### src/rtl/legv8_pkg.sv
// Shared LEGv8 constants and the fetch-control state encoding.
// Decode and the sign extender reuse the opcode constants.
package legv8_pkg;

  localparam logic [31:0] NOP_INSTR = 32'h0000_0000;
  localparam int unsigned PC_INC    = 4;

  localparam logic [5:0] OP_B   = 6'b000101;
  localparam logic [7:0] OP_CBZ = 8'b10110100;

  typedef enum logic {
    FETCH_RUN   = 1'b0,
    FETCH_REDIR = 1'b1
  } fetch_state_e;

endpackage

### src/rtl/pc_register.sv
// Program counter flop: reset, hold, load of a redirect target, or increment by PC_INC.
// The increment wraps modulo 2^PC_W.
module pc_register
  import legv8_pkg::*;
#(
  parameter int              PC_W     = 64,
  parameter logic [PC_W-1:0] RESET_PC = '0
) (
  input  logic            clk,
  input  logic            reset,
  input  logic            hold,
  input  logic            load,
  input  logic [PC_W-1:0] load_value,
  output logic [PC_W-1:0] pc
);

  logic [PC_W-1:0] pc_d;
  logic [PC_W-1:0] pc_q;

  // A load beats a hold so a taken branch redirects even while stalled.
  always_comb begin
    pc_d = pc_q + PC_W'(PC_INC);
    if (load) begin
      pc_d = load_value;
    end else if (hold) begin
      pc_d = pc_q;
    end
  end

  always_ff @(posedge clk) begin
    if (reset) begin
      pc_q <= RESET_PC;
    end else begin
      pc_q <= pc_d;
    end
  end

  assign pc = pc_q;

endmodule

### src/rtl/if_id_fetch_stage.sv
// LEGv8 fetch stage with the IF/ID pipeline register, redirect/flush/stall handling
// and a saturating counter of bubble cycles seen by decode.
module if_id_fetch_stage
  import legv8_pkg::*;
#(
  parameter int              PC_W     = 64,
  parameter int              INSTR_W  = 32,
  parameter logic [PC_W-1:0] RESET_PC = '0,
  parameter int              CNT_W    = 32
) (
  input  logic               clk,
  input  logic               reset,
  input  logic               stall,
  input  logic               pc_src,
  input  logic               flush,
  input  logic [PC_W-1:0]    branch_target,
  output logic [PC_W-1:0]    imem_addr,
  input  logic [INSTR_W-1:0] imem_data,
  output logic [PC_W-1:0]    if_id_pc,
  output logic [INSTR_W-1:0] if_id_instr,
  output logic               if_id_valid,
  output logic [CNT_W-1:0]   bubble_count
);

  fetch_state_e fsm_d, fsm_q;

  logic [PC_W-1:0]    pc;
  logic               pc_hold;
  logic               pc_load;

  logic [PC_W-1:0]    if_id_pc_d, if_id_pc_q;
  logic [INSTR_W-1:0] if_id_instr_d, if_id_instr_q;
  logic               if_id_valid_d, if_id_valid_q;
  logic [CNT_W-1:0]   bubble_count_d, bubble_count_q;
  logic               redir_pending;

  pc_register #(
    .PC_W     (PC_W),
    .RESET_PC (RESET_PC)
  ) u_pc_register (
    .clk        (clk),
    .reset      (reset),
    .hold       (pc_hold),
    .load       (pc_load),
    .load_value (branch_target),
    .pc         (pc)
  );

  assign redir_pending = (fsm_q == FETCH_REDIR);

  // Priority: redirect > flush > stall > normal fetch.
  always_comb begin
    fsm_d         = FETCH_RUN;
    pc_hold       = 1'b0;
    pc_load       = 1'b0;
    if_id_pc_d    = if_id_pc_q;
    if_id_instr_d = if_id_instr_q;
    if_id_valid_d = if_id_valid_q;

    if (pc_src) begin
      fsm_d         = FETCH_REDIR;
      pc_load       = 1'b1;
      if_id_pc_d    = '0;
      if_id_instr_d = INSTR_W'(NOP_INSTR);
      if_id_valid_d = 1'b0;
    end else if (flush) begin
      pc_hold       = stall;
      if_id_pc_d    = '0;
      if_id_instr_d = INSTR_W'(NOP_INSTR);
      if_id_valid_d = 1'b0;
    end else if (stall) begin
      // While the redirect target is still being fetched the latch keeps its bubble.
      pc_hold       = 1'b1;
      if_id_valid_d = if_id_valid_q & ~redir_pending;
    end else begin
      if_id_pc_d    = pc;
      if_id_instr_d = imem_data;
      if_id_valid_d = 1'b1;
    end
  end

  always_comb begin
    bubble_count_d = bubble_count_q;
    if (!if_id_valid_q && (bubble_count_q != '1)) begin
      bubble_count_d = bubble_count_q + CNT_W'(1);
    end
  end

  always_ff @(posedge clk) begin
    if (reset) begin
      fsm_q          <= FETCH_RUN;
      if_id_pc_q     <= '0;
      if_id_instr_q  <= INSTR_W'(NOP_INSTR);
      if_id_valid_q  <= 1'b0;
      bubble_count_q <= '0;
    end else begin
      fsm_q          <= fsm_d;
      if_id_pc_q     <= if_id_pc_d;
      if_id_instr_q  <= if_id_instr_d;
      if_id_valid_q  <= if_id_valid_d;
      bubble_count_q <= bubble_count_d;
    end
  end

  assign imem_addr    = pc;
  assign if_id_pc     = if_id_pc_q;
  assign if_id_instr  = if_id_instr_q;
  assign if_id_valid  = if_id_valid_q;
  assign bubble_count = bubble_count_q;

endmodule

### config.mk
export PLATFORM = ihp-sg13g2
export DESIGN_NAME = if_id_fetch_stage
export DESIGN_NICKNAME = d
export VERILOG_FILES = /design/src/rtl/legv8_pkg.sv /design/src/rtl/pc_register.sv /design/src/rtl/if_id_fetch_stage.sv
export SDC_FILE = /design/constraint.sdc
export NUM_CORES = 1
export LEC_CHECK = 0
export ABC_AREA = 1
export BUFFER_PORTS_ARGS = -buffer_cell sg13g2_buf_2
export CAP_MARGIN = 20
export CORE_MARGIN = 20
export CORE_UTILIZATION = 30
export DETAILED_ROUTE_END_ITERATION = 16
export SYNTH_ARGS = -nofsm -noshare
export SYNTH_HDL_FRONTEND = slang
export SYNTH_SLANG_ARGS = --single-unit
### constraint.sdc
create_clock -name clk -period 4.5 [get_ports clk]
set_input_delay 0.225 -clock clk [delete_from_list [all_inputs] [get_ports clk]]
set_output_delay 0.225 -clock clk [all_outputs]
set_load 0.01 [all_outputs]
# Word level (Yosys, flattened, before mapping)
# Cells that the tools add are included.
[classes]
reduce_logical = 3
add_sub_neg = 2
bitwise = 2
eq_ne = 2
n_mux = 7
[ops]
columns = ["operator", "n"]
rows = [
  ["$mux 64", 2],
  ["$add 64x3->64 const B", 1],
  ["$add 32x1->32 const B", 1],
  ["$ne 32x32->1 const B", 1],
  ["$mux 1", 5],
  ["$reduce_or 3->1", 1],
  ["$ne 2x2->1 const B", 1],
  ["$and 1x1->1", 1],
  ["$logic_and 1x1->1", 1],
  ["$logic_not 1->1", 1],
  ["$not 1->1", 1],
]
[totals]
output_inout_bits = 193
inputBits = 101
reg_bits = 194
word_cells = 22

# Depth between registers and ports, before layout
# Gate-level depths: netlist of the first run.
[depth]
ltp_word = 5
ltp_mapped = 22
ltp_nobuf = 22

# Hierarchy
# Synthesis of the first run repeated with hierarchy kept, for this count alone.
[unflattened]
hier_cells = 1194
hier_area_um2 = 18022.0
[modules_own_cells]
columns = ["mod", "n_inst", "seq_area_each_um2", "area_each_um2", "cells_per_inst"]
rows = [
  ["if_id_fetch_stage", 1, 6368.5, 10848.3, 675],
  ["pc_register", 1, 3135.3, 7173.7, 519],
]

# Worst setup path before layout of the first run
# No wires, ideal clock.
[synth_path]
path_kind = "reg2reg"
from = "register u_pc_register.pc_q[4], in the netlist u_pc_register.pc[4]"
to = "register u_pc_register.pc_q[29], in the netlist u_pc_register.pc[29]"
t_required_ns = 4.376
n_path_buf = 0
setup_time_ns = 0.124
synth_period_minus_slack_ns = 2.104
slack_ns = 2.396
arrival_ns = 1.980
path_stages_with_launch = 19
path_cell_list = "dfrbpq_1 -> nand3_1 -> nor3_2 -> nand4_1 -> nor3_2 -> inv_2 -> nor2_2 -> nand2_2 -> nor2_2 -> nand2_2 -> nor4_2 -> inv_2 -> nor2_2 -> nand3_1 -> nor2b_2 -> nand3_1 -> xnor2_1 -> nand2_2 -> a21oi_2"
[synth_via]
elab_chain_len = 3
[synth_rtl]
columns = ["item", "line_no", "text"]
rows = [
  ["start, declared", "pc_register.sv:18", "logic [PC_W-1:0] pc_q;"],
  ["start signal, assigned", "pc_register.sv:34", "pc_q <= pc_d;"],
  ["$add 64x3->64", "pc_register.sv:22", "pc_d = pc_q + PC_W'(PC_INC);"],
  ["$mux 64", "pc_register.sv:25", "end else if (hold) begin"],
  ["$mux 64", "pc_register.sv:23", "if (load) begin"],
]
# Every way passes these cells. The select of a mux whose other input is x is not followed.
# A chain may end at the register's enable or synchronous reset.

# Worst setup path after layout of the first run
[layout_path]
from = "register u_pc_register.pc_q[4], in the netlist u_pc_register.pc[4]"
to = "register u_pc_register.pc_q[62], in the netlist u_pc_register.pc[62]"
# The elaborated chain is that of the path after synthesis.

==> qor.csv, run 1 <==
stage;metric;value;unit
clock_tree;numCtsBuffers;49;
layout;multi_input_area;6920;sq um
layout;nFillCells;3571;
grt;overflow;0;
setup_path;crit_required;4.75;ns
routing;route.detailed.drc;0;
pwr;vdd_ir_drop_max;5.84;mV
grt;grtUsagemetal4;0.160;%
run;maxCapViolations;0;
setup_path;path_max_fanout;5;
grt;grt_max_degree;17;
pwr;pwr-share-seq;56.7;%
clock_tree;cts_tree;done;
timing;rsz0062_at_grt;false;
routing;wl_metal3;21.5;mm
setup_path;worst_r2r_endpoint;u_pc_register.pc[62];
timing;relSlewSlack;85.3;%
floorplanning;core.rowCount;62;
hold_path;holdCritPathClass;primary input to flop;
grt;grt_antenna_before_repair;0;
routing;wl_metal4;1.38;mm
grt;grt_pass1_wl;70.0;mm
setup_path;start_kind;flop;
timing;period_minus_slack;2.74;ns
logic_synthesis;yosysWarningCount;1;
pwr;p_int;3.54;mW
run_status;violations;fanout limit;
pwr;p_switching;0.734;mW
logic_synthesis;synth_cells;1127;
grt;metal2_usage;19.1;%
pwr;p_comb_share;5.6;%
setup_path;path_class;flop to flop;
floorplanning;start_util;30.9;%
floorplanning;die_x;281;um
timing;fmax;365;MHz
logic_synthesis;synthesis.area;17400;sq um
grt;grt_pass1_vias;9620;
layout;layout-drive-gt1-share;21.1;%
setup_path;reg2reg_depth;14;
setup_path;end_kind;flop;
timing;drv_fanout;1;
grt;busiest_layer;Metal2;
pwr;leakage;2160;nW
timing;period_share;60.9;%
layout;syn_to_final_growth;35.3;%
layout;regArea;9500;sq um
floorplanning;dieArea;78800;sq um
pwr;p_sw_share;17.2;%
logic_synthesis;synth_top_area_cell;dfrbpq_1;
clock_tree;ctsResizeCount;0;
layout;final_cell_mix;buf_2, nand2_1, dfrbpq_1, tiehi, a21oi_1;
timing;skew;0.00794;ns
hold_path;min_from;branch_target[2];
run_status;status;finished with violations;
timing;setup-tns-final;0;ns
routing;wirelength_metal2;25.3;mm
placement;post-dp-hpwl;38.7;mm
placement;routabilityCongestion;0.550;
clock_tree;clk_pin_slew;0.03;ns
logic_synthesis;yosys_register_bits;194;
floorplanning;tap_cells;0;
routing;drt_iter0_drc;337;
layout;antennaDiodeCount;0;
logic_synthesis;ys_seq_area_share;54.7;%
clock_tree;cts.sinks;194;
grt;grt_use_metal3;12.7;%
routing;via_per_inst;5.44;
layout;nets;1809;
grt;track_usage;7.83;%
setup_path;r2r_slack;1.76;ns
clock_tree;cts_buffer_depth;3;
routing;via_count;9285;
routing;drt_first_pass_iters;5;
timing;drv_slew;0;
pwr;powerDensity;182;nW/um^2
routing;routed_wl;48.2;mm
placement;portBuffers;293;
routing;post_drt_wl_per_cell;28.2;um
floorplanning;ios;294;
timing;finalHoldViolations;0;
floorplanning;core_area;56400;sq um
logic_synthesis;syn_area_per_cell;15.4;sq um
logic_synthesis;synth_cell_type_count;31;
clock_tree;htreeDepth;5;
setup_path;r2r_start;u_pc_register.pc[4];
hold_path;holdPathStages;3;
logic_synthesis;synth.area.top_cells;dfrbpq_1, nand2_1, a21oi_1;
timing;tightest_slew;0.368;ns
layout;fin_util;41.7;%
floorplanning;dieHeight;281;um
timing;setup-violations-final;0;
clock_tree;clk_latency;0.38;ns
layout;final_common_cell;buf_2;
pwr;power_frac_clock;37.7;%
hold_path;hold_end;u_pc_register.pc[2];
routing;final_antenna_net_count;0;
setup_path;worst_ep_arrival_time;2.99;ns
logic_synthesis;synth_top_area_share;54.7;%
clock_tree;cts-root-buf;buf_8;
-- kinds of logic (layout without fill, tap and decap cells) --
| family | Yosys count | count (layout) | synth area share [%] |
|---|---|---|---|
| simple gates | 512 | 512 | 24.0 |
| other cells | 1 | 194 | 0.0417 |
| compound gates | 245 | 245 | 13.6 |
| xor+xnor | 27 | 27 | 2.25 |
| flops | 194 | 194 | 54.7 |
| buf+inv | 148 | 536 | 5.51 |
-- registers in the layout, indices dropped and copies added, names as in the netlist --
register and count:
if_id_valid 1, u_pc_register.pc 64, bubble_count 32, if_id_pc 64
if_id_instr 32, fsm_q 1
-- what timing repair did --
item | CTS | global route
setup buffers | 0 | 0
hold buffers | 22 | 7
endpoints found under the hold margin | 22 | 7
-- critical path: stages, from the launching register on --
cell and delay, ns:
dfrbpq_1 0.23, nand3_1 0.19, nor3_2 0.18, nand4_1 0.23
nor3_2 0.18, nand3b_1 0.16, nor3_2 0.12, nand4_1 0.18
nor4_1 0.29, nand3_1 0.26, nor2_1 0.22, nand3_1 0.14
xnor2_1 0.09, nand2_1 0.06, a21oi_1 0.07
-- cell usage after synthesis (all sizes together) --
cell type  instances
a21o               2
a21oi            165
a221oi             4
a22oi             56
and2               6
and3               2
buf               72
dfrbpq           194
inv               76
nand2            271
nand2b            12
nand3             42
nand3b             9
nand4             17
nor2              78
nor2b             13
nor3              59
nor4               3
o21ai             18
tiehi              1
xnor2             20
xor2               7
-- how the worst max path moves through the flow --
stage	to	cells after the start	from	slack, ns
final	u_pc_register.pc[62]	14	u_pc_register.pc[4]	1.76
after global routing	u_pc_register.pc[62]	14	u_pc_register.pc[4]	1.45
after CTS	u_pc_register.pc[62]	14	u_pc_register.pc[4]	1.74
after detailed placement	u_pc_register.pc[62]	14	u_pc_register.pc[4]	1.74
after global placement	u_pc_register.pc[62]	14	u_pc_register.pc[4]	1.86
after floorplan	u_pc_register.pc[29]	18	u_pc_register.pc[4]	2.40
-- metal layers --
layer,share of wire (%),up-vias
Metal5,0,-
Metal4,2.9,0
Metal3,45,182
Metal2,52,4211
Metal1,-,4892
-- through the flow --
step / cell area (sq um) / setup WS (ns) / std cells / hold slack (ns) / power (mW)
2_1_floorplan: 18800 / 2.40 / 1320 / 0.296 / 2.55
3_3_place_gp: 21500 / 1.86 / 1628 / 0.289 / 2.67
3_5_place_dp: 21500 / 1.74 / 1628 / 0.296 / 2.67
4_1_cts: 23400 / 1.74 / 1701 / 0.000119 / 4.31
5_1_grt: 23500 / 1.45 / 1708 / 0.00338 / 4.42
6_report: 23500 / 1.76 / 1708 / 0.0317 / 4.28
-- cell type report --
| class | count | share of cell area [%] |
|---|---|---|
| clock buffers | 49 | 6.39 |
| multi-input cells | 784 | 29.4 |
| inverters | 76 | 1.77 |
| tie cells | 194 | 5.98 |
| clock inverters | 2 | 0.0463 |
| flip-flops and latches | 194 | 40.4 |
| repair buffers | 409 | 16.0 |
-- power by group through the flow --
stage	logic, mW	clock network (mW)	registers [mW]
after floorplan	0.113	0	2.44
after global placement	0.220	0	2.45
after detailed placement	0.222	0	2.45
after CTS	0.236	1.65	2.42
after global routing	0.267	1.72	2.43
final	0.239	1.62	2.42
Power figures use the tool's default switching activity.
==> run 2: changes to the inputs <==
Settings changed: ABC_AREA 1 to 0.
Clock period 4.5 ns to 2.4 ns, I/O delays scaled along.
==> qor.csv, run 2 <==
stage;metric;value;unit;change
logic_synthesis;ys_top_cells_by_count;dfrbpq_1, nor2_1, a21oi_1;;was nand2_1, dfrbpq_1, a21oi_1
clock_tree;cts_buffer_depth;3;;unchanged
floorplanning;die_x;283;um;was 281 um
run;maxCapViolations;0;;unchanged
clock_tree;htreeDepth;5;;unchanged
clock_tree;numCtsBuffers;49;;unchanged
logic_synthesis;synth_cells;1067;;was 1,127
floorplanning;tap_cells;0;;unchanged
setup_path;end_kind;flop;;unchanged
pwr;leakage;2210;nW;was 2160 nW
timing;drv_fanout;1;;unchanged
clock_tree;clk_latency;0.38;ns;about the same
grt;grt_antenna_before_repair;0;;unchanged
timing;setup-tns-final;0;ns;unchanged
pwr;p_int;6.73;mW;was 3.54 mW
setup_path;path_max_fanout;6;;was 5
placement;routabilityCongestion;0.584;;was 0.550
logic_synthesis;synth_top_area_cell;dfrbpq_1;;unchanged
logic_synthesis;synth_cell_type_count;30;;was 31
timing;skew;0.00594;ns;was 0.00794 ns
pwr;vdd_ir_drop_max;4.12;mV;was 5.84 mV
clock_tree;cts-root-buf;buf_8;;unchanged
setup_path;start_kind;flop;;unchanged
grt;overflow;0;;unchanged
timing;period_minus_slack;2.15;ns;was 2.74 ns
placement;portBuffers;293;;unchanged
logic_synthesis;syn_area_per_cell;16.6;sq um;was 15.4 sq um
layout;nets;1807;;was 1,809
floorplanning;core.rowCount;63;;was 62
layout;final_cell_mix;buf_2, dfrbpq_1, tiehi, nor2_1, a21oi_1;;was buf_2, nand2_1, dfrbpq_1, tiehi, a21oi_1
logic_synthesis;synth.area.top_cells;dfrbpq_1, nor2_1, a21oi_1;;was dfrbpq_1, nand2_1, a21oi_1
hold_path;holdCritPathClass;primary input to flop;;unchanged
clock_tree;cts_tree;done;;unchanged
setup_path;crit_required;2.66;ns;was 4.75 ns
pwr;powerDensity;326;nW/um^2;was 182 nW/um^2
layout;antennaDiodeCount;0;;unchanged
placement;post-dp-hpwl;38.1;mm;was 38.7 mm
grt;track_usage;7.86;%;was 7.83%
grt;grt_pass1_wl;71.4;mm;was 70.0 mm
timing;rsz0062_at_grt;false;;unchanged
logic_synthesis;synth_top_area_share;53.8;%;was 54.7%
logic_synthesis;ys_seq_area_share;53.8;%;was 54.7%
layout;fin_util;43.0;%;was 41.7%
timing;setup-violations-final;0;;unchanged
run_status;status;finished with violations;;unchanged
routing;drt_iter0_drc;423;;was 337
routing;drt_first_pass_iters;4;;was 5
timing;relSlewSlack;85.7;%;was 85.3%
floorplanning;start_util;30.6;%;was 30.9%
pwr;p_comb_share;6.7;%;was 5.6%
pwr;pwr-share-seq;56.3;%;was 56.7%
routing;route.detailed.drc;0;;unchanged
timing;fmax;465;MHz;was 365 MHz
logic_synthesis;yosysWarningCount;1;;unchanged
grt;grt_pass1_vias;9445;;was 9,620
clock_tree;ctsResizeCount;0;;unchanged
routing;via_count;9135;;was 9,285
floorplanning;core_area;57700;sq um;was 56,400 sq um
clock_tree;cts.sinks;194;;unchanged
timing;period_share;89.5;%;was 60.9%
timing;tightest_slew;0.359;ns;was 0.368 ns
timing;worst_slack;0.252;ns;was 1.76 ns
floorplanning;dieHeight;283;um;was 281 um
routing;final_antenna_net_count;0;;unchanged
grt;grt_max_degree;17;;unchanged
layout;syn_to_final_growth;40.5;%;was 35.3%
layout;final_common_cell;buf_2;;unchanged
timing;finalHoldViolations;0;;unchanged
placement;place_ws;0.592;ns;was 1.74 ns
layout;layout-drive-gt1-share;20.9;%;was 21.1%
logic_synthesis;synth_ff_type;dfrbpq_1;;unchanged
floorplanning;ios;294;;unchanged
logic_synthesis;yosys_register_bits;194;;unchanged
pwr;p_switching;1.37;mW;was 0.734 mW
placement;dp_cells;1553;;was 1,628
clock_tree;clk_pin_slew;0.03;ns;about the same
routing;routed_wl;48.4;mm;was 48.2 mm
run_status;violations;fanout limit;;unchanged
setup_path;worst_ep_arrival_time;2.41;ns;was 2.99 ns
pwr;power_frac_clock;37.0;%;was 37.7%
routing;via_per_inst;5.35;;was 5.44
logic_synthesis;synthesis.area;17700;sq um;was 17,400 sq um
setup_path;path_class;flop to flop;;unchanged
timing;drv_slew;0;;unchanged
routing;post_drt_wl_per_cell;28.4;um;was 28.2 um
pwr;p_sw_share;16.9;%;was 17.2%
logic_synthesis;synthMostInstantiatedCell;dfrbpq_1;;was nand2_1
floorplanning;dieArea;79900;sq um;was 78,800 sq um
layout;fin_cells;1706;;was 1,708
==> run 2: cell types whose count changed in the layout (fill, tap and decap cells not counted), sizes merged, moves of 17 or more <==
cell         before  now
nor2             78  184
a22oi            56    2
nand2           271   49
and2              6  100
dlygate4sd3      29  102
a21oi           165  147
xnor2            20   72
nor3             59   42
inv              78   25
o21ai            18   39
==> run 2: area by class of cell <==
type                            count  area [sq um]
Clock inverter                      2          10.9
Inverter                           23           125
Tie cell                          194          1410
Fill cell                        3493         32900
Multi-Input combinational cell    759          7300
Clock buffer                       49          1500
Sequential cell                   194          9500
Timing Repair Buffer              485          4980
==> run 2: power groups by stage <==
stage                     logic, mW  clock network, mW  registers (mW)
after floorplan               0.211                  0            4.59
after global placement        0.426                  0            4.60
after detailed placement      0.428                  0            4.60
after CTS                     0.538               3.06            4.56
after global routing          0.594               3.18            4.57
final                         0.541               3.00            4.56
==> run 2: repair_timing <==
item,in CTS,in global routing
hold buffers,102,0
hold endpoints to repair,98,0
setup buffers,0,0
==> run 2: logic make-up after synthesis <==
family	Yosys count	share of synthesized area (%)
other cells	1	0.0411
compound gates	190	9.81
buf+inv	113	4.90
flops	194	53.8
simple gates	483	24.4
xor+xnor	86	7.06
==> run 2: path summary, 6_finish.rpt <==
check	end	from	cells past startpoint	slack [ns]
worst min register to register	if_id_pc[8]	if_id_pc[8]	2	0.31
worst max-delay path	u_pc_register.pc[37]	u_pc_register.pc[3]	7	0.25
worst max register to register	u_pc_register.pc[37]	u_pc_register.pc[3]	7	0.25
worst min-delay path	if_id_pc[54]	flush	3	0.04
==> run 2: critical path, stage by stage, from the launching register on <==
cell and delay, ns:
dfrbpq_1 0.24, nand4_1 0.30, nor4_2 0.35, nand4_1 0.39
o21ai_1 0.17, a21oi_1 0.09, nor3_1 0.10, dlygate4sd3_1 0.39
==> run 2: per-layer routing <==
layer | vias to the layer above | routed length (um) | track usage (%)
Metal1 | 4791 | - | -
Metal2 | 4158 | 25900 | 20.0
Metal3 | 184 | 20800 | 12.1
Metal4 | 2 | 1720 | 0.188
Metal5 | - | 23 | 0
==> run 2: through the flow <==
step                      cell area [sq um]  hold WS [ns]  power (mW)
after floorplan                       19100         0.230        4.80
after global placement                21600         0.294        5.02
after detailed placement              21600         0.302        5.03
after CTS                             24800        0.0305        8.16
after global routing                  24800        0.0470        8.35
final                                 24800        0.0431        8.10
==> run 3: changes to the inputs <==
Settings changed: BUFFER_PORTS_ARGS -buffer_cell sg13g2_buf_2 to -buffer_cell sg13g2_buf_4.
==> qor.csv, run 3 (synthesis gave the netlist of run 2 again) <==
stage;metric;value;unit;change
layout;fin_area;26400;sq um;was 24,800 sq um
placement;routabilityCongestion;0.584;;about the same
routing;drt_iter0_drc;371;;was 423
setup_path;crit_required;2.65;ns;was 2.66 ns
setup_path;end_kind;flop;;unchanged
clock_tree;cts-root-buf;buf_8;;unchanged
routing;drt_first_pass_iters;4;;unchanged
pwr;leakage;2160;nW;was 2210 nW
grt;grt_pass1_wl;73.0;mm;was 71.4 mm
floorplanning;tap_cells;0;;unchanged
hold_path;holdCritPathClass;primary input to flop;;unchanged
timing;fmax;540;MHz;was 465 MHz
floorplanning;dieArea;79900;sq um;unchanged
layout;layout-drive-gt1-share;21.2;%;was 20.9%
floorplanning;start_util;30.6;%;unchanged
clock_tree;cts_setup_buffers;0;;unchanged
grt;grt_max_degree;17;;unchanged
floorplanning;core_area;57700;sq um;unchanged
clock_tree;numCtsBuffers;49;;unchanged
clock_tree;cts.sinks;194;;unchanged
grt;overflow;0;;unchanged
timing;drv_slew;0;;unchanged
floorplanning;dieHeight;283;um;unchanged
floorplanning;die_x;283;um;unchanged
routing;post_drt_wl_per_cell;28.8;um;was 28.4 um
layout;final_cell_mix;buf_4, dfrbpq_1, tiehi, nor2_1, a21oi_1;;was buf_2, dfrbpq_1, tiehi, nor2_1, a21oi_1
pwr;p_total;8.22;mW;was 8.10 mW
timing;relSlewSlack;84.6;%;was 85.7%
layout;syn_to_final_growth;49.1;%;was 40.5%
setup_path;path_class;flop to flop;;unchanged
layout;antennaDiodeCount;0;;unchanged
setup_path;path_max_fanout;8;;was 6
layout;nets;1804;;was 1,807
routing;via_count;8946;;was 9,135
run;maxCapViolations;0;;unchanged
timing;drv_fanout;1;;unchanged
timing;rsz0062_at_grt;false;;unchanged
routing;route.detailed.drc;0;;unchanged
floorplanning;core.rowCount;63;;unchanged
run_status;status;finished with violations;;unchanged
setup_path;start_kind;flop;;unchanged
placement;portBuffers;293;;unchanged
placement;post-dp-hpwl;38.6;mm;was 38.1 mm
routing;routed_wl;49.0;mm;was 48.4 mm
clock_tree;ctsResizeCount;0;;unchanged
grt;grt_pass1_vias;9476;;was 9,445
clock_tree;htreeDepth;5;;unchanged
grt;track_usage;8.04;%;was 7.86%
clock_tree;clk_pin_slew;0.03;ns;about the same
routing;via_per_inst;5.25;;was 5.35
pwr;vdd_ir_drop_max;4.76;mV;was 4.12 mV
floorplanning;ios;294;;unchanged
layout;nFillCells;3379;;was 3,493
pwr;powerDensity;312;nW/um^2;was 326 nW/um^2
run_status;violations;fanout limit;;unchanged
clock_tree;cts_tree;done;;unchanged
clock_tree;hold_buffers;96;;was 102
timing;period_share;77.2;%;was 89.5%
timing;tightest_slew;0.386;ns;was 0.359 ns
placement;place_area;23300;sq um;was 21,600 sq um
timing;setup-tns-final;0;ns;unchanged
grt;grt_antenna_before_repair;0;;unchanged
setup_path;worst_ep_arrival_time;2.10;ns;was 2.41 ns
layout;final_common_cell;buf_4;;was buf_2
routing;final_antenna_net_count;0;;unchanged
timing;finalHoldViolations;0;;unchanged
timing;setup-violations-final;0;;unchanged
clock_tree;cts_buffer_depth;3;;unchanged
clock_tree;clk_latency;0.38;ns;about the same
timing;period_minus_slack;1.85;ns;was 2.15 ns
timing;skew;0.00865;ns;was 0.00594 ns
run 3: cell types whose count changed in the layout (fill, tap and decap cells not counted), sizes merged:
cell / change
buf: +3
dlygate4sd3: -6
run 3: layout make-up:
cell class / count / area [sq um] / share of cell area (%)
Clock buffer: 49 / 1500 / 5.71
Clock inverter: 2 / 10.9 / 0.0413
Inverter: 23 / 125 / 0.475
Multi-Input combinational cell: 759 / 7300 / 27.7
Sequential cell: 194 / 9500 / 36.1
Tie cell: 194 / 1410 / 5.34
Timing Repair Buffer: 482 / 6500 / 24.7
run 3: worst paths after layout:
kind,from,to,slack [ns],cells after the start
worst min-delay path,pc_src,u_pc_register.pc[55],0.04,4
worst max-delay path,u_pc_register.pc[3],u_pc_register.pc[39],0.55,7
worst min register to register,if_id_pc[8],if_id_pc[8],0.32,2
worst max register to register,u_pc_register.pc[3],u_pc_register.pc[39],0.55,7
run 3: critical path: stages, from the launching register on:
cell	delay [ns]
dfrbpq_1	0.24
nand4_1	0.30
nor4_2	0.36
and4_1	0.27
buf_1	0.17
nand4_1	0.17
xor2_1	0.13
a21oi_1	0.09
run 3: through the flow:
stage               util, %  std cells  worst slack [ns]  hold WS, ns
floorplan                 -       1260             0.926        0.230
global placement       40.3       1556             0.625        0.296
detailed placement     40.3       1556             0.550        0.301
CTS                    45.7       1703             0.536      0.00132
global route           45.7       1703             0.389      0.00461
finish                 45.7       1703             0.548       0.0368
run 3: power by group:
part	total (mW)	switching (mW)	internal [mW]
sequential	4.56	0.0808	4.48
combinational	0.610	0.280	0.330
clock	3.05	1.06	1.98
run 3: metal layers:
metal,routed length (um),track usage (%)
Metal2,26700,20.3
Metal3,21300,12.5
Metal4,1030,0.150
Metal5,6,0
